### config.mk
export PLATFORM = ihp-sg13g2
export DESIGN_NAME = pipeline_hazard_ctrl
export DESIGN_NICKNAME = d
export VERILOG_FILES = /design/src/rtl/pipeline_hazard_ctrl.sv
export SDC_FILE = /design/constraint.sdc
export NUM_CORES = 1
export LEC_CHECK = 0
export BUFFER_PORTS_ARGS = -buffer_cell sg13g2_buf_4
export CAP_MARGIN = 20
export CORE_ASPECT_RATIO = 0.75
export CORE_UTILIZATION = 40
export DETAILED_ROUTE_END_ITERATION = 16
export PLACE_DENSITY_LB_ADDON = 0.08
export SYNTH_ARGS = -nofsm -noshare
export SYNTH_HDL_FRONTEND = slang
export SYNTH_SLANG_ARGS = --single-unit
### constraint.sdc
create_clock -name clk_i -period 1.43 [get_ports clk_i]
set_input_delay 0.143 -clock clk_i [delete_from_list [all_inputs] [get_ports clk_i]]
set_output_delay 0.143 -clock clk_i [all_outputs]
set_load 0.02 [all_outputs]
### src/rtl/pipeline_hazard_ctrl.sv
// Stall/flush sequencer for the 5-stage pipeline. It handles load-use bubbles,
// memory busywait freezes and branch-redirect squashes. It also keeps saturating
// stall and flush event counters.
module pipeline_hazard_ctrl #(
  parameter int LOAD_STALL_CYC = 1,
  parameter int CNT_W          = 32
) (
  input  logic             clk_i,
  input  logic             rst_ni,
  input  logic [4:0]       rs1_label_if_id_i,
  input  logic [4:0]       rs2_label_if_id_i,
  input  logic             uses_rs1_i,
  input  logic             uses_rs2_i,
  input  logic [4:0]       rd_id_ex_i,
  input  logic             is_load_instr_id_ex_i,
  input  logic             reg_wb_en_id_ex_i,
  input  logic             branch_taken_ex_i,
  input  logic             imem_busywait_i,
  input  logic             dmem_busywait_i,
  output logic             pc_write_en_o,
  output logic             stall_if_id_o,
  output logic             busywait_id_ex_o,
  output logic             busywait_ex_mem_o,
  output logic             flush_if_id_o,
  output logic             flush_id_ex_o,
  output logic [1:0]       state_o,
  output logic [CNT_W-1:0] stall_cnt_o,
  output logic [CNT_W-1:0] flush_cnt_o
);

  typedef enum logic [1:0] {
    RUN      = 2'd0,
    LU_STALL = 2'd1,
    MEM_WAIT = 2'd2,
    REDIRECT = 2'd3
  } state_t;

  localparam logic [3:0]       LU_INIT = 4'(LOAD_STALL_CYC - 1);
  localparam logic [CNT_W-1:0] CNT_ONE = {{(CNT_W-1){1'b0}}, 1'b1};

  state_t           state_q, state_d;
  logic [3:0]       lu_cnt_q, lu_cnt_d;
  logic [CNT_W-1:0] stall_cnt_q, flush_cnt_q;
  logic             load_use;
  logic             flush_evt;

  // Performance counters stop at all-ones instead of wrapping.
  function automatic logic [CNT_W-1:0] sat_inc(input logic [CNT_W-1:0] v);
    return (&v) ? v : v + CNT_ONE;
  endfunction

  // An ID instruction needs a register that the load now in EX has not yet
  // produced. Register x0 never causes a hazard.
  assign load_use = is_load_instr_id_ex_i & reg_wb_en_id_ex_i & (rd_id_ex_i != 5'd0) &
                    ((uses_rs1_i & (rs1_label_if_id_i == rd_id_ex_i)) |
                     (uses_rs2_i & (rs2_label_if_id_i == rd_id_ex_i)));

  // Next-state and stage-control decode. Priority is data wait, then branch,
  // then load-use, then fetch wait.
  always_comb begin
    state_d           = RUN;
    lu_cnt_d          = lu_cnt_q;
    flush_evt         = 1'b0;
    pc_write_en_o     = 1'b1;
    stall_if_id_o     = 1'b0;
    busywait_id_ex_o  = 1'b0;
    busywait_ex_mem_o = 1'b0;
    flush_if_id_o     = 1'b0;
    flush_id_ex_o     = 1'b0;
    if (!rst_ni) begin
      pc_write_en_o = 1'b0;
      flush_if_id_o = 1'b1;
      flush_id_ex_o = 1'b1;
    end else if (state_q == REDIRECT) begin
      // The wrong-path fetch still in flight is squashed. The PC is held until
      // that fetch completes.
      flush_if_id_o     = 1'b1;
      flush_id_ex_o     = 1'b1;
      busywait_ex_mem_o = dmem_busywait_i;
      pc_write_en_o     = ~imem_busywait_i;
      state_d           = imem_busywait_i ? REDIRECT : RUN;
    end else if (dmem_busywait_i) begin
      pc_write_en_o     = 1'b0;
      stall_if_id_o     = 1'b1;
      busywait_id_ex_o  = 1'b1;
      busywait_ex_mem_o = 1'b1;
      state_d           = (state_q == LU_STALL) ? LU_STALL : MEM_WAIT;
    end else if (branch_taken_ex_i) begin
      flush_if_id_o = 1'b1;
      flush_id_ex_o = 1'b1;
      flush_evt     = 1'b1;
      state_d       = imem_busywait_i ? REDIRECT : RUN;
    end else if (state_q == LU_STALL) begin
      pc_write_en_o = 1'b0;
      stall_if_id_o = 1'b1;
      flush_id_ex_o = 1'b1;
      lu_cnt_d      = lu_cnt_q - 4'd1;
      state_d       = (lu_cnt_q == 4'd1) ? RUN : LU_STALL;
    end else if (load_use) begin
      pc_write_en_o = 1'b0;
      stall_if_id_o = 1'b1;
      flush_id_ex_o = 1'b1;
      if (LOAD_STALL_CYC > 1) begin
        lu_cnt_d = LU_INIT;
        state_d  = LU_STALL;
      end
    end else if (imem_busywait_i) begin
      pc_write_en_o = 1'b0;
      stall_if_id_o = 1'b1;
      flush_id_ex_o = 1'b1;
    end
  end

  // State, bubble countdown and event counters.
  always_ff @(posedge clk_i or negedge rst_ni) begin
    if (!rst_ni) begin
      state_q     <= RUN;
      lu_cnt_q    <= 4'd0;
      stall_cnt_q <= '0;
      flush_cnt_q <= '0;
    end else begin
      state_q  <= state_d;
      lu_cnt_q <= lu_cnt_d;
      if (!pc_write_en_o) stall_cnt_q <= sat_inc(stall_cnt_q);
      if (flush_evt)      flush_cnt_q <= sat_inc(flush_cnt_q);
    end
  end

  assign state_o     = state_q;
  assign stall_cnt_o = stall_cnt_q;
  assign flush_cnt_o = flush_cnt_q;

endmodule

### ihp-sg13g2_excerpts/config.mk
# From ihp-sg13g2/config.mk (excerpt)
# A value set with ?= is a default, which the design's own settings replace.
export DONT_USE_CELLS += \
sg13g2_lgcp_1 \
sg13g2_sighold \
sg13g2_slgcp_1 \
sg13g2_dfrbp_2
export MIN_ROUTING_LAYER    ?= Metal2
export MAX_ROUTING_LAYER    ?= Metal5
### ihp-sg13g2_excerpts/tech.lef
# From ihp-sg13g2/lef/sg13g2_tech.lef (excerpt)
LAYER Metal2
  TYPE ROUTING ;
  DIRECTION VERTICAL ;
  PITCH 0.48 ;
  WIDTH 0.20 ;
END Metal2
LAYER Metal3
  TYPE ROUTING ;
  DIRECTION HORIZONTAL ;
  PITCH 0.42 ;
  WIDTH 0.20 ;
END Metal3
LAYER Metal4
  TYPE ROUTING ;
  DIRECTION VERTICAL ;
  PITCH 0.48 ;
  WIDTH 0.20 ;
END Metal4
LAYER Metal5
  TYPE ROUTING ;
  DIRECTION HORIZONTAL ;
  PITCH 0.42 ;
  WIDTH 0.20 ;
END Metal5
# From ihp-sg13g2/lef/sg13g2_stdcell.lef (excerpt)
SITE CoreSite
  CLASS CORE ;
  SIZE 0.48 BY 3.78 ;
END CoreSite
### ihp-sg13g2_excerpts/setRC.tcl
# From ihp-sg13g2/setRC.tcl (excerpt)
# kohm/um and pF/um, for estimates until the routed wires are extracted.
set_layer_rc -layer Metal2 -resistance 2.53519E-03 -capacitance 1.69121E-04
set_layer_rc -layer Metal3 -resistance 1.54329E-03 -capacitance 1.82832E-04
set_layer_rc -layer Metal4 -resistance 6.31424E-04 -capacitance 1.66454E-04
set_layer_rc -layer Metal5 -resistance 6.84051E-04 -capacitance 8.57431E-05
set_wire_rc -signal -resistance 2.07259E-03 -capacitance 1.73072E-04
set_wire_rc -clock -resistance 2.48603E-03 -capacitance 1.44812E-04
### ihp-sg13g2_excerpts/cells.lib
/* Excerpt of the cell library that the flow read, with its values unchanged. It holds, for a
   selection of cell families, the type with the most instances after synthesis of run 1. Some cells
   of the worst setup path after synthesis of run 1 are included. Some of that path's arcs have
   their delay table, in full. Where several tables fit an arc's edges, the slowest sets its delay;
   tables that set no delay on this path are left out. Everything else is left out. */
/* ihp-sg13g2/lib/sg13g2_stdcell_typ_1p20V_25C.lib */
library (sg13g2_stdcell_typ_1p20V_25C) {
  delay_model : table_lookup;
  capacitive_load_unit (1,pf);
  leakage_power_unit : "1pW";
  time_unit : "1ns";
  voltage_unit : "1V";
  nom_temperature : 25;
  nom_voltage : 1.2;
  operating_conditions (sg13g2_stdcell_typ_1p20V_25C) {
    process : 1;
    temperature : 25;
    voltage : 1.2;
  }
  lu_table_template (TIMING_DELAY_7x7ds1) {
    variable_1 : input_net_transition;
    variable_2 : total_output_net_capacitance;
  }
  cell (sg13g2_and3_1) {
    area : 12.7008;
    cell_leakage_power : 146.662;
    pin (X) {
      direction : "output";
      function : "(A*B*C)";
      max_capacitance : 0.3;
    }
    pin (A) {
      direction : "input";
      capacitance : 0.00253572;
    }
    pin (B) {
      direction : "input";
      capacitance : 0.00251441;
    }
    pin (C) {
      direction : "input";
      capacitance : 0.00252248;
    }
  }
  cell (sg13g2_and4_1) {
    area : 14.5152;
    pin (X) {
      direction : "output";
      function : "(A*B*C*D)";
      max_capacitance : 0.3;
      timing () {
        related_pin : "C";
        timing_sense : positive_unate;
        timing_type : combinational;
        cell_rise (TIMING_DELAY_7x7ds1) {
          index_1 ("0.0186, 0.0966, 0.174, 0.3294, 0.6408, 1.263, 2.5074");
          index_2 ("0.001, 0.0234, 0.039, 0.0648, 0.108, 0.18, 0.3");
          values ( \
            "0.135677, 0.218892, 0.264012, 0.336482, 0.456441, 0.65585, 0.988265", \
            "0.163985, 0.247489, 0.292928, 0.36531, 0.48539, 0.684994, 1.01794", \
            "0.185561, 0.270213, 0.315775, 0.388469, 0.508559, 0.708161, 1.04128", \
            "0.219531, 0.307341, 0.353256, 0.42628, 0.546785, 0.74646, 1.07889", \
            "0.270197, 0.363509, 0.410133, 0.483019, 0.603446, 0.803371, 1.13614", \
            "0.337828, 0.445484, 0.495133, 0.56716, 0.688023, 0.887675, 1.21953", \
            "0.431613, 0.562597, 0.6174, 0.694354, 0.817206, 1.01706, 1.35046" \
          );
        }
      }
    }
    pin (A) {
      direction : "input";
      capacitance : 0.00236977;
    }
    pin (B) {
      direction : "input";
      capacitance : 0.00249579;
    }
    pin (C) {
      direction : "input";
      capacitance : 0.00249119;
    }
    pin (D) {
      direction : "input";
      capacitance : 0.00249915;
    }
  }
  cell (sg13g2_dfrbpq_1) {
    area : 48.9888;
    cell_leakage_power : 510.516;
    pin (Q) {
      direction : "output";
      function : "IQ";
      max_capacitance : 0.3;
    }
    pin (CLK) {
      direction : "input";
      capacitance : 0.00276968;
    }
    pin (D) {
      direction : "input";
      capacitance : 0.00141962;
    }
    pin (RESET_B) {
      direction : "input";
      capacitance : 0.00508666;
    }
    ff (IQ,IQN) {
      clear : "RESET_B'";
      clocked_on : "CLK";
      next_state : "D";
    }
  }
  cell (sg13g2_nand3_1) {
    area : 9.072;
    cell_leakage_power : 87.1848;
    pin (Y) {
      direction : "output";
      function : "!(A*B*C)";
      max_capacitance : 0.3;
      timing () {
        related_pin : "C";
        timing_sense : negative_unate;
        timing_type : combinational;
        cell_fall (TIMING_DELAY_7x7ds1) {
          index_1 ("0.0186, 0.0966, 0.174, 0.3294, 0.6408, 1.263, 2.5074");
          index_2 ("0.001, 0.0234, 0.039, 0.0648, 0.108, 0.18, 0.3");
          values ( \
            "0.0571511, 0.192513, 0.285443, 0.439264, 0.696317, 1.12471, 1.839", \
            "0.0828929, 0.223763, 0.317191, 0.471129, 0.728545, 1.15743, 1.87152", \
            "0.099889, 0.250183, 0.344842, 0.499122, 0.756678, 1.18554, 1.8998", \
            "0.123249, 0.295429, 0.395541, 0.55316, 0.811579, 1.24064, 1.95658", \
            "0.153729, 0.37037, 0.482429, 0.65214, 0.919915, 1.35218, 2.06685", \
            "0.191117, 0.4857, 0.621321, 0.817591, 1.11162, 1.56554, 2.29138", \
            "0.248953, 0.650458, 0.832689, 1.07665, 1.42319, 1.93123, 2.70611" \
          );
        }
      }
    }
    pin (A) {
      direction : "input";
      capacitance : 0.00287977;
    }
    pin (B) {
      direction : "input";
      capacitance : 0.00300949;
    }
    pin (C) {
      direction : "input";
      capacitance : 0.00297917;
    }
  }
  cell (sg13g2_nor2_1) {
    area : 7.2576;
    cell_leakage_power : 82.9235;
    pin (Y) {
      direction : "output";
      function : "!(A+B)";
      max_capacitance : 0.3;
    }
    pin (A) {
      direction : "input";
      capacitance : 0.00304068;
    }
    pin (B) {
      direction : "input";
      capacitance : 0.00291906;
    }
  }
  cell (sg13g2_xnor2_1) {
    area : 14.5152;
    cell_leakage_power : 194.767;
    pin (Y) {
      direction : "output";
      function : "!(A^B)";
      max_capacitance : 0.3;
      timing () {
        related_pin : "B";
        timing_sense : positive_unate;
        timing_type : combinational;
        when : "A";
        cell_fall (TIMING_DELAY_7x7ds1) {
          index_1 ("0.0186, 0.0966, 0.174, 0.3294, 0.6408, 1.263, 2.5074");
          index_2 ("0.001, 0.0234, 0.039, 0.0648, 0.108, 0.18, 0.3");
          values ( \
            "0.0719399, 0.16319, 0.226812, 0.332832, 0.510714, 0.807499, 1.30246", \
            "0.103958, 0.197621, 0.261463, 0.36738, 0.544958, 0.841922, 1.3369", \
            "0.124748, 0.219568, 0.283388, 0.389361, 0.566959, 0.863857, 1.35867", \
            "0.154555, 0.252014, 0.315671, 0.421833, 0.598694, 0.895938, 1.39053", \
            "0.19492, 0.296388, 0.360298, 0.466335, 0.643191, 0.939194, 1.43381", \
            "0.244924, 0.354675, 0.419307, 0.524735, 0.701758, 0.997893, 1.49123", \
            "0.304219, 0.432399, 0.497355, 0.60497, 0.782212, 1.07803, 1.5721" \
          );
        }
      }
    }
    pin (A) {
      direction : "input";
      capacitance : 0.00562179;
    }
    pin (B) {
      direction : "input";
      capacitance : 0.00508831;
    }
  }
}
## After elaboration in Yosys (flattened, before gate mapping)

Index checks and enable logic that the tools add are counted.

- Divide/modulo/power cells: 0
- Reductions and logical operators: 6
- Equality and inequality tests: 5
- $mul: 0
- Shift-type cells: 0
- Order comparisons: 0
- $add $sub $neg: 3
- Multiplexer cells: 37
- Bitwise logic cells: 13

Operator list:

| kind | count |
|---|---|
| adder 32 x 1 -> 32 bit (second input constant) | 2 |
| AND reduction 32 bit | 2 |
| two-way mux 1 bit | 31 |
| two-way mux 2 bit | 6 |
| equality test 5 bit | 2 |
| inverter 1 bit | 7 |
| AND 1 bit | 5 |
| AND reduction 5 bit | 1 |
| nonzero test 5 bit | 1 |
| equality test 4 x 1 -> 1 bit (second input constant) | 1 |
| AND reduction 2 bit | 2 |
| subtractor 4 x 1 -> 4 bit (second input constant) | 1 |
| equality test 2 x 1 -> 1 bit (second input constant) | 1 |
| equality test 2 bit (second input constant) | 1 |
| OR 1 bit | 1 |

- Output and inout bits: 72
- Flip-flop bits (word level): 70
- ROM bits: 0
- Memory bits (writable): 0
- Latch bits: 0
- Memories kept: 0

## Longest topological paths before layout

Gate-level depths: netlist of run 1.

- Depth in word-level cells: 12
- Gate-level depth with buffers: 8
- Mapped depth without buffers: 7

## Worst setup path after synthesis of run 1

Ideal clock, no wire load.

- Path kind: reg2reg
- Start: reg stall_cnt_q[1] (netlist: stall_cnt_o[1])
- End: reg stall_cnt_q[22] (netlist: stall_cnt_o[22])
- Period minus slack after synthesis: 1534 ps
- Setup time: 125 ps
- Buffers on the path: 1
- Slack: -104 ps
- Stages on the path, launching flop included: 9
- Data arrival time: 1408 ps
- Cell sequence: dfrbpq_1 and4_2 and4_1 and3_1 nand3_1 o21ai_1 buf_4 nand4_1 xnor2_1

- Cells in the longest elaborated chain, start to end: 3
- Elaborated cells between the ends (all ways): 4

Ends and longest elaborated chain:

| what | line | RTL |
|---|---|---|
| from (decl) | 43 | `logic [CNT_W-1:0] stall_cnt_q, flush_cnt_q;` |
| from (signal assigned) | 124 | `if (!pc_write_en_o) stall_cnt_q <= sat_inc(stall_cnt_q);` |
| parallel branches: the longest is 3 deep, another holds adder 32 x 1 -> 32 bit | n/a |  |

Several ways; the timed one is not identified.
A chain may end at the register's enable or synchronous reset.

## Worst setup path in the final report of run 1

- Start: reg stall_cnt_q[1] (netlist: stall_cnt_o[1])
- End: reg stall_cnt_q[20] (netlist: stall_cnt_o[20])

The elaborated chain is that of the path after synthesis.

## The excerpt's cells in the synthesized netlist of run 1

Cells by type:

| cell type | count | area of all instances (µm²) |
|---|---|---|
| dfrbpq_1 | 70 | 3429.2 |
| xnor2_1 | 59 | 856.4 |
| nand3_1 | 33 | 299.4 |
| nor2_1 | 17 | 123.4 |
| and3_1 | 12 | 152.4 |
| and4_1 | 5 | 72.6 |
| other types (22) | 132 | 1297.1 |
| all cells | 328 | 6230.5 |

## Worst setup path after synthesis of run 1, arc by arc

Ideal clock, no wire load.

- Path kind: reg2reg
- Clock arrival at the launching flip-flop: 0.0000 ns

Arcs:

| cell type | pins | edges | input transition (ns) | fanout | load capacitance (pF) | cell delay (ns) |
|---|---|---|---|---|---|---|
| dfrbpq_1 | CLK -> Q | rise -> rise | 0.0000 | 5 | 0.0344 | 0.2430 |
| and4_2 | B -> X | rise -> rise | 0.1472 | 4 | 0.0112 | 0.2262 |
| and4_1 | C -> X | rise -> rise | 0.0601 | 1 | 0.0026 | 0.1566 |
| and3_1 | C -> X | rise -> rise | 0.0394 | 3 | 0.0096 | 0.1396 |
| nand3_1 | C -> Y | rise -> fall | 0.0593 | 1 | 0.0032 | 0.0839 |
| o21ai_1 | A2 -> Y | fall -> rise | 0.0641 | 4 | 0.0126 | 0.1591 |
| buf_4 | A -> X | rise -> rise | 0.1616 | 10 | 0.0312 | 0.1631 |
| nand4_1 | D -> Y | rise -> fall | 0.0534 | 1 | 0.0051 | 0.1270 |
| xnor2_1 | B -> Y | fall -> fall | 0.1111 | 1 | 0.0014 | 0.1097 |

- Data arrival time: 1.4082 ns
- Data required time: 1.3047 ns
- Slack: -0.1035 ns

==> qor.txt, run 1 <==
Register area -> 0.00344 mm2
Main synth FF type -> dfrbpq_1
Switch share -> 18.3%
CTS tree -> built
Total track usage -> 6.87%
Synth top area share -> 55.0%
Final antenna-violating net count -> 0
Most common cell after layout, fill and taps aside -> buf_4
Synth unique cells -> 28
Num CTS Buffers -> 17
Most area-hungry cell type in the Yosys netlist -> dfrbpq_1
Synth top area cells -> dfrbpq_1 55%, xnor2_1 14%, nand3_1 4.8%
Sequential share of the synthesized area -> 55.0%
Outcome -> complete, but fails checks
Worst min path class -> in2reg
Syn Inst Count -> 328
Drt drc -> 0
VDD IR-drop max -> 7.24 mV
CTS HTree Levels -> 4
First-pass GRT wire length -> 19,700 um
Hold Violations, Final -> 0
Final Util -> 59.8%
Vias/cell -> 5.47
PD cells -> 679 mW/mm2
Setup CP Type -> reg2reg
DRT Metal2 WL -> 6550 um
Worst skew pair latency -> 290 ps
Starting DRT DRC Count -> 135
Psw -> 1.13 mW
Setup slack at placement -> 4.45 ps
Initial Util -> 41.0%
Metal3 wire length -> 5690 um
Sequential power share -> 48.9%
Detailed Route WL -> 12,300 um
Post-Syn Area -> 0.00623 mm2
Slew margin rel. -> 90.6%
Most frequent cells in the layout -> 97 x buf_4, 73 x buf_1, 65 x dfrbpq_1
Row count -> 28
GP Congestion -> 0.510
Total Power -> 6.16 mW
Leakage -> 455 nW
Hold_ws -> 55.7 ps
Worst-path fanout max -> 6
Max-Cap Viols -> 0
Via count -> 2,871
Clock power frac -> 39.5%
# diodes -> 0
# port buffers -> 95
Placed instance area -> 0.00814 mm2
Post-Syn Area per Cell -> 19.0 um2
WP data required -> 1590 ps
Tcrit/Tclk final -> 98.8%
Final worst slack -> 17.3 ps
Internal power -> 5.04 mW
Gr ovfl total -> 0
Failing checks -> fanout limit
Hpwl dp -> 9780 um
Clock Skews -> 8.83 ps
Die height -> 143 um
Footprint of the multi-input gates -> 0.00272 mm2
Dpl cells -> 485
Share of cells above drive strength 1 -> 26.3%
Syn Nets -> 352
DRT Pass-1 Iters -> 4
DIE WIDTH -> 179 um
Yosys warning total -> 1
NumNets Final -> 536
Slew Limit Fails -> 0
Tightest Pin Transition -> 237 ps
Initial antenna violation count -> 0
Post-route insts no fill -> 525
N_taps -> 0
Setup crit start kind -> flip-flop
Clock tree buffer depth -> 2
# setup viols final -> 0
Critical path arrival -> 1580 ps
F_max -> 0.708 GHz
Clock transition at path regs -> 30 ps
WL/cell -> 23.4 um
I/O Pins -> 96
Clock root cell -> buf_8
Routed wl Metal4 -> 50 um
Placeable Area -> 0.0152 mm2
Largest net degree at the start of global routing -> 17
Die ar. -> 0.0256 mm2
Crit. End Element -> flip-flop
TNS Setup -> 0 ps
Synth-to-Final Area Change -> 45.7%
Max-fanout violation count -> 1
# fillers -> 802
Clk sinks -> 70
Finished Cell Area -> 0.00908 mm2
RSZ-0062 raised after global routing -> true
#FFs+latches synth -> 70
Vias in the first global route -> 3,108
Combinational share of power -> 11.7%
Post-route minimum period -> 1410 ps
worst max-delay path, cell delays in order, from the launching register on:
cell,delay (ps)
dfrbpq_2,180
and4_2,190
and4_1,130
and3_1,130
buf_2,80
o21ai_1,50
o21ai_1,50
buf_4,140
buf_8,80
nand4_1,130
xnor2_1,120
Yosys cell counts, types with 5 or more instances:
master and number:
and2_1 9, and3_1 12, and4_1 5, dfrbpq_1 70, inv_1 12, nand2_1 26
nand2b_1 5, nand3_1 33, nand4_1 19, nor2_1 17, nor3_1 6, nor4_1 5
o21ai_1 6, xnor2_1 59, xor2_1 16
logic make-up (layout without fill, tap and decap cells):
logic type / Yosys count / after routing / share of synthesized area [%]
mux: 2 / 2 / 0.582
simple gates: 149 / 149 / 22.8
buf+inv: 18 / 215 / 1.92
compound gates: 14 / 14 / 2.15
flops: 70 / 70 / 55.0
xor+xnor: 75 / 75 / 17.5
path summary, 6_finish.rpt:
path,from,end,slack [ps],cells past startpoint
min,imem_busywait_i,state_o[0]$_DFF_PN0_,60,3
max reg2reg,stall_cnt_o[1]$_DFFE_PN0P_,stall_cnt_o[20]$_DFFE_PN0P_,20,10
min reg2reg,lu_cnt_q[3]$_DFFE_PN0P_,lu_cnt_q[3]$_DFFE_PN0P_,280,1
min in group asynchronous,rst_ni,lu_cnt_q[1]$_DFFE_PN0P_,70,1
max,stall_cnt_o[1]$_DFFE_PN0P_,stall_cnt_o[20]$_DFFE_PN0P_,20,10
max in group asynchronous,rst_ni,stall_cnt_o[16]$_DFFE_PN0P_,620,5
cell type report:
class,instances,share of cell area [%]
clock buffer,22,8.65
multi-input combinational,240,30.0
inverter,12,0.719
sequential,70,37.9
timing repair buffer,171,22.2
clock inverter,10,0.599
state kept, by name (all words and copies together), names as in the netlist:
signal and flops:
state_o 2, stall_cnt_o 32, lu_cnt_q 4, flush_cnt_o 32
what timing repair did:
item	4_1_cts	5_1_grt
pin swaps	4	12
hold buffers	0	0
setup endpoints to repair	5	46
resized for setup	1	10
setup buffers	2	6
layer usage:
metal   GRT usage, %  vias up  share of wire (%)
Metal5             0        -                  0
Metal4             0        0               0.41
Metal3          11.4       12                 46
Metal2          16.7     1281                 53
Metal1             -     1578                  -
power groups by stage:
stage	Clock [mW]	Sequential [mW]	Combinational, mW
global route	2.57	3.03	0.788
global placement	0	3.03	0.709
detailed placement	0	3.04	0.717
finish	2.43	3.01	0.719
CTS	2.47	3.01	0.723
floorplan	0	3.16	0.188
Power figures use the tool's default switching activity.
==> run 2, diff against run 1 <==
==> constraint.sdc (replaced) <==
create_clock -name clk_i -period 1.25 [get_ports clk_i]
set_input_delay 0.125 -clock clk_i [delete_from_list [all_inputs] [get_ports clk_i]]
set_output_delay 0.125 -clock clk_i [all_outputs]
set_load 0.02 [all_outputs]
==> qor.txt, run 2 (synthesis gave the netlist of run 1 again) <==
Outcome -> complete, but fails checks (unchanged)
Failing checks -> fanout limit, setup timing (was fanout limit)
Critical path arrival -> 1580 ps (about the same)
NumNets Final -> 613 (was 536)
Worst skew pair latency -> 290 ps (about the same)
Most frequent cells in the layout -> 140 x buf_1, 96 x buf_4, 59 x xnor2_1 (was 97 x buf_4, 73 x buf_1, 65 x dfrbpq_1)
Setup crit start kind -> flip-flop (unchanged)
DRT Pass-1 Iters -> 4 (unchanged)
Sequential power share -> 48.4% (was 48.9%)
Hold_ws -> 43.9 ps (was 55.7 ps)
# diodes -> 0 (unchanged)
Max-Cap Viols -> 0 (unchanged)
Final antenna-violating net count -> 0 (unchanged)
Die height -> 143 um (unchanged)
Share of cells above drive strength 1 -> 31.3% (was 26.3%)
Crit. End Element -> flip-flop (unchanged)
Clock tree buffer depth -> 2 (unchanged)
DRT Metal2 WL -> 7300 um (was 6550 um)
Slew Limit Fails -> 0 (unchanged)
DIE WIDTH -> 179 um (unchanged)
WP data required -> 1420 ps (was 1590 ps)
# fillers -> 758 (was 802)
FF-to-FF Start -> stall_cnt_o[3]$_DFFE_PN0P_ (was stall_cnt_o[1]$_DFFE_PN0P_)
Gr ovfl total -> 0 (unchanged)
Post-route minimum period -> 1410 ps (about the same)
F_max -> 0.708 GHz (about the same)
Row count -> 28 (unchanged)
Drt drc -> 0 (unchanged)
Hold Violations, Final -> 0 (unchanged)
TNS Setup -> -3380 ps (was 0 ps)
Clock transition at path regs -> 30 ps (about the same)
Worst-path fanout max -> 8 (was 6)
Hold path cells -> 3 (unchanged)
Footprint of the multi-input gates -> 0.00285 mm2 (was 0.00272 mm2)
RR Endpoint -> stall_cnt_o[30]$_DFFE_PN0P_ (was stall_cnt_o[20]$_DFFE_PN0P_)
Initial Util -> 41.0% (unchanged)
Combinational share of power -> 12.7% (was 11.7%)
First-pass GRT wire length -> 20,700 um (was 19,700 um)
Synth-to-Final Area Change -> 57.5% (was 45.7%)
Tcrit/Tclk final -> 113% (was 98.8%)
Most frequent CP cell -> o21ai_1 (unchanged)
Reg2Reg Depth -> 11 (was 10)
Starting DRT DRC Count -> 126 (was 135)
CTS tree -> built (unchanged)
Sink of the worst hold path -> state_o[0]$_DFF_PN0_ (unchanged)
WL/cell -> 21.6 um (was 23.4 um)
Clock root cell -> buf_8 (unchanged)
Setup CP Type -> reg2reg (unchanged)
Slew margin rel. -> 90.6% (about the same)
Vias in the first global route -> 3,366 (was 3,108)
Leakage -> 420 nW (was 455 nW)
Setup slack at placement -> -233 ps (was 4.45 ps)
Internal power -> 5.80 mW (was 5.04 mW)
Total track usage -> 7.07% (was 6.87%)
# setup viols final -> 43 (was 0)
Slowest stage delay, CP -> 190 ps (about the same)
Via count -> 3,081 (was 2,871)
Final worst slack -> -162 ps (was 17.3 ps)
Max-fanout violation count -> 1 (unchanged)
Worst min path class -> in2reg (unchanged)
Dpl cells -> 542 (was 485)
PD cells -> 724 mW/mm2 (was 679 mW/mm2)
Clock power frac -> 38.8% (was 39.5%)
Die ar. -> 0.0256 mm2 (unchanged)
Vias/cell -> 5.13 (was 5.47)
Total Power -> 7.11 mW (was 6.16 mW)
Switch share -> 18.3% (about the same)
Hpwl dp -> 10000 um (was 9780 um)
Clk sinks -> 70 (unchanged)
Crit path cell chain -> and4_2 -> and4_1 -> and3_1 -> buf_1 -> o21ai_1 -> o21ai_1 -> buf_4 -> buf_8 -> buf_2 -> nand2_2 -> mux2_1 (was and4_2 -> and4_1 -> and3_1 -> buf_2 -> o21ai_1 -> o21ai_1 -> buf_4 -> buf_8 -> nand4_1 -> xnor2_1)
I/O Pins -> 96 (unchanged)
Finished Cell Area -> 0.00981 mm2 (was 0.00908 mm2)
Most common cell after layout, fill and taps aside -> buf_1 (was buf_4)
Largest net degree at the start of global routing -> 17 (unchanged)
Placeable Area -> 0.0152 mm2 (unchanged)
GP Congestion -> 0.510 (about the same)
Flop-to-flop setup slack -> -160 ps (was 20 ps)
Psw -> 1.30 mW (was 1.13 mW)
Register area -> 0.00346 mm2 (was 0.00344 mm2)
Placed instance area -> 0.00859 mm2 (was 0.00814 mm2)
Tightest Pin Transition -> 235 ps (was 237 ps)
Initial antenna violation count -> 0 (unchanged)
# port buffers -> 95 (unchanged)
Slowest CP cell -> and4_2 (unchanged)
CTS HTree Levels -> 4 (unchanged)
Worst hold start -> imem_busywait_i (unchanged)
Post-CTS Hold Fix Bufs -> 0 (unchanged)
Final Util -> 64.6% (was 59.8%)
Routed wl Metal4 -> 55 um (was 50 um)
Post-route insts no fill -> 601 (was 525)
Clock Skews -> 9.80 ps (was 8.83 ps)
Detailed Route WL -> 13,000 um (was 12,300 um)
Num CTS Buffers -> 17 (unchanged)
N_taps -> 0 (unchanged)
VDD IR-drop max -> 9.76 mV (was 7.24 mV)
RSZ-0062 raised after global routing -> true (unchanged)
Metal3 wire length -> 5620 um (was 5690 um)
## run 2: cell count changes in the layout (fill, tap and decap cells not counted), moves of 3 or more
cell	before	now
nor2_1	14	11
buf_1	73	140
dfrbpq_1	65	51
dfrbpq_2	5	19
nand2_1	25	9
buf_2	2	11
nor2_2	3	6
nand2_2	1	17
## run 2: worst max-delay path by stage
stage,from,endpoint,cells after the start
floorplan,stall_cnt_o[0]$_DFFE_PN0P_,stall_cnt_o[12]$_DFFE_PN0P_,8
global placement,stall_cnt_o[3]$_DFFE_PN0P_,stall_cnt_o[18]$_DFFE_PN0P_,9
detailed placement,stall_cnt_o[3]$_DFFE_PN0P_,stall_cnt_o[18]$_DFFE_PN0P_,9
CTS,stall_cnt_o[1]$_DFFE_PN0P_,stall_cnt_o[12]$_DFFE_PN0P_,10
global route,stall_cnt_o[3]$_DFFE_PN0P_,stall_cnt_o[12]$_DFFE_PN0P_,9
finish,stall_cnt_o[3]$_DFFE_PN0P_,stall_cnt_o[30]$_DFFE_PN0P_,11
## run 2: power by group through the flow
stage	clock network (mW)	registers, mW	logic, mW
floorplan	0	3.63	0.220
global placement	0	3.46	0.859
finish	2.76	3.44	0.905
global route	2.92	3.46	1.00
detailed placement	0	3.47	0.863
CTS	2.81	3.44	0.890
## run 2: layout make-up
type                    instances  area share, %
flip-flops and latches         70           35.3
multi-input cells             240           29.1
repair buffers                248           26.5
clock buffers                  21           7.93
inverters                      12          0.666
clock inverters                10          0.555
## run 2: critical path: cells and delay by family, from the launching register on
kind / cells / cell delay (ps)
AO/OA/AOI/OAI: 2 / 100
buffers and inverters: 4 / 370
flip-flops: 1 / 180
multiplexers: 1 / 130
AND/OR/NAND/NOR: 4 / 500
## run 2: repair_timing
action	in CTS	in global routing
gates cloned	0	0
endpoints found under the setup margin	57	67
pin swaps	19	21
resized for setup	16	28
setup buffers	19	12
## run 2: layer usage
layer | vias up | part of all wire, % | GRT usage, %
Metal1 | 1724 | - | -
Metal5 | - | 0 | 0
Metal2 | 1344 | 56 | 17.4
Metal3 | 13 | 43 | 11.5
Metal4 | 0 | 0.42 | 0
==> run 3, diff against run 2 <==
--- a/config.mk
+++ b/config.mk
@@ -8,6 +8,7 @@
 export BUFFER_PORTS_ARGS = -buffer_cell sg13g2_buf_4
 export CAP_MARGIN = 20
 export CORE_ASPECT_RATIO = 0.75
+export CORE_MARGIN = 22
 export CORE_UTILIZATION = 40
 export DETAILED_ROUTE_END_ITERATION = 16
 export PLACE_DENSITY_LB_ADDON = 0.08
==> qor.txt, run 3 (synthesis gave the netlist of run 1 again) <==
Setup crit start kind -> flip-flop (unchanged)
Flop-to-flop setup slack -> -230 ps (was -160 ps)
Initial antenna violation count -> 0 (unchanged)
Gr ovfl total -> 0 (unchanged)
Outcome -> complete, but fails checks (unchanged)
Most frequent cells in the layout -> 138 x buf_1, 96 x buf_4, 59 x xnor2_1 (was 140 x buf_1, 96 x buf_4, 59 x xnor2_1)
NumNets Final -> 611 (was 613)
# diodes -> 0 (unchanged)
Placed instance area -> 0.00854 mm2 (was 0.00859 mm2)
Failing checks -> fanout limit, setup timing (unchanged)
Vias in the first global route -> 3,314 (was 3,366)
WL/cell -> 23.3 um (was 21.6 um)
DIE WIDTH -> 188 um (was 179 um)
Worst skew pair latency -> 290 ps (about the same)
Final Util -> 64.5% (was 64.6%)
Slowest stage delay, CP -> 190 ps (about the same)
Slew Limit Fails -> 0 (unchanged)
Critical path arrival -> 1640 ps (was 1580 ps)
VDD IR-drop max -> 7.61 mV (was 9.76 mV)
N_taps -> 0 (unchanged)
GP Congestion -> 0.522 (was 0.510)
Clock tree buffer depth -> 2 (unchanged)
Synth-to-Final Area Change -> 57.8% (was 57.5%)
Clock transition at path regs -> 30 ps (about the same)
Max-Cap Viols -> 0 (unchanged)
Largest net degree at the start of global routing -> 17 (unchanged)
Clock Skews -> 8.34 ps (was 9.80 ps)
First-pass GRT wire length -> 21,600 um (was 20,700 um)
CTS HTree Levels -> 4 (unchanged)
Clk sinks -> 70 (unchanged)
Num CTS Buffers -> 17 (unchanged)
Hpwl dp -> 10,600 um (was 10000 um)
# setup viols final -> 51 (was 43)
I/O Pins -> 96 (unchanged)
Setup CP Type -> reg2reg (unchanged)
Placeable Area -> 0.0152 mm2 (about the same)
TNS Setup -> -4590 ps (was -3380 ps)
Initial Util -> 40.9% (was 41.0%)
Total track usage -> 6.56% (was 7.07%)
Via count -> 3,156 (was 3,081)
Share of cells above drive strength 1 -> 30.9% (was 31.3%)
RSZ-0062 raised after global routing -> true (unchanged)
Row count -> 28 (unchanged)
Vias/cell -> 5.27 (was 5.13)
Slew margin rel. -> 88.8% (was 90.6%)
Most common cell after layout, fill and taps aside -> buf_1 (unchanged)
CTS tree -> built (unchanged)
Leakage -> 419 nW (was 420 nW)
Tightest Pin Transition -> 280 ps (was 235 ps)
Die height -> 152 um (was 143 um)
Slowest CP cell -> and4_2 (unchanged)
Crit. End Element -> flip-flop (unchanged)
PD cells -> 725 mW/mm2 (was 724 mW/mm2)
Final worst slack -> -229 ps (was -162 ps)
Tcrit/Tclk final -> 118% (was 113%)
Starting DRT DRC Count -> 156 (was 126)
Hold Violations, Final -> 0 (unchanged)
Drt drc -> 0 (unchanged)
Crit path cell chain -> and4_2 -> and4_1 -> and3_1 -> buf_2 -> o21ai_1 -> o21ai_1 -> buf_4 -> buf_8 -> nand4_1 -> xnor2_1 (was and4_2 -> and4_1 -> and3_1 -> buf_1 -> o21ai_1 -> o21ai_1 -> buf_4 -> buf_8 -> buf_2 -> nand2_2 -> mux2_1)
Post-route minimum period -> 1480 ps (was 1410 ps)
Die ar. -> 0.0286 mm2 (was 0.0256 mm2)
Finished Cell Area -> 0.00983 mm2 (was 0.00981 mm2)
F_max -> 0.676 GHz (was 0.708 GHz)
Max-fanout violation count -> 1 (unchanged)
WP data required -> 1410 ps (was 1420 ps)
# fillers -> 764 (was 758)
# port buffers -> 95 (unchanged)
Final antenna-violating net count -> 0 (unchanged)
Clock root cell -> buf_8 (unchanged)
DRT Pass-1 Iters -> 4 (unchanged)
Worst-path fanout max -> 4 (was 8)
Most frequent CP cell -> o21ai_1 (unchanged)
Detailed Route WL -> 13,900 um (was 13,000 um)
Worst min path class -> in2async (was in2reg)
## run 3: critical path, delay by kind of cell (launching register included)
family / cells / cell delay [ps]
buffers and inverters: 3 / 310
DFF: 1 / 180
AOI/OAI and AO/OA: 2 / 110
and+or+nand+nor: 4 / 640
xor gates and xnor gates: 1 / 140
## run 3: layer usage
layer / share of wire, % / vias up / wire length (um) / global-route usage (%)
Metal5: 0 / - / 0 / 0
Metal1: - / 1717 / - / -
Metal3: 43 / 37 / 5960 / 10.5
Metal4: 1.5 / 0 / 209 / 0.156
Metal2: 56 / 1402 / 7760 / 16.3
## run 3: layout make-up
cell class | instances | area [um2] | share of cell area [%]
Multi-Input combinational cell | 240 | 2830 | 28.8
Clock inverter | 10 | 54.4 | 0.554
Clock buffer | 21 | 778 | 7.92
Sequential cell | 70 | 3460 | 35.2
Timing Repair Buffer | 246 | 2640 | 26.9
Inverter | 12 | 67.1 | 0.683
## run 3: through the flow
step | cells | hold WS, ps | power [mW] | setup slack (ps)
floorplan | 328 | 222 | 3.85 | -221
global placement | 536 | 272 | 4.33 | -211
detailed placement | 536 | 279 | 4.34 | -248
CTS | 583 | 30.4 | 7.15 | -263
global route | 599 | 34.3 | 7.37 | -330
finish | 599 | 45.9 | 7.13 | -229
## run 3: worst paths after layout
path / from / end / cells after the start
max: stall_cnt_o[1]$_DFFE_PN0P_ / stall_cnt_o[13]$_DFFE_PN0P_ / 10
min: rst_ni / state_o[1]$_DFF_PN0_ / 1
max reg2reg: stall_cnt_o[1]$_DFFE_PN0P_ / stall_cnt_o[13]$_DFFE_PN0P_ / 10
min reg2reg: lu_cnt_q[3]$_DFFE_PN0P_ / lu_cnt_q[3]$_DFFE_PN0P_ / 1
max in group asynchronous: rst_ni / flush_cnt_o[26]$_DFFE_PN0P_ / 4
min in group clk_i: dmem_busywait_i / state_o[1]$_DFF_PN0_ / 3
## run 3: power by group
| part | internal, mW | switching (mW) |
|---|---|---|
| Clock | 1.97 | 0.796 |
| Sequential | 3.37 | 0.0754 |
| Combinational | 0.465 | 0.454 |
## run 3: what timing repair did
action                                  4_1_cts  5_1_grt
endpoints found under the setup margin       58       66
gates resized for setup                      15       28
pin swaps                                    26       17
gates cloned                                  0        0
setup buffers                                16       18
hold buffers                                  0        0
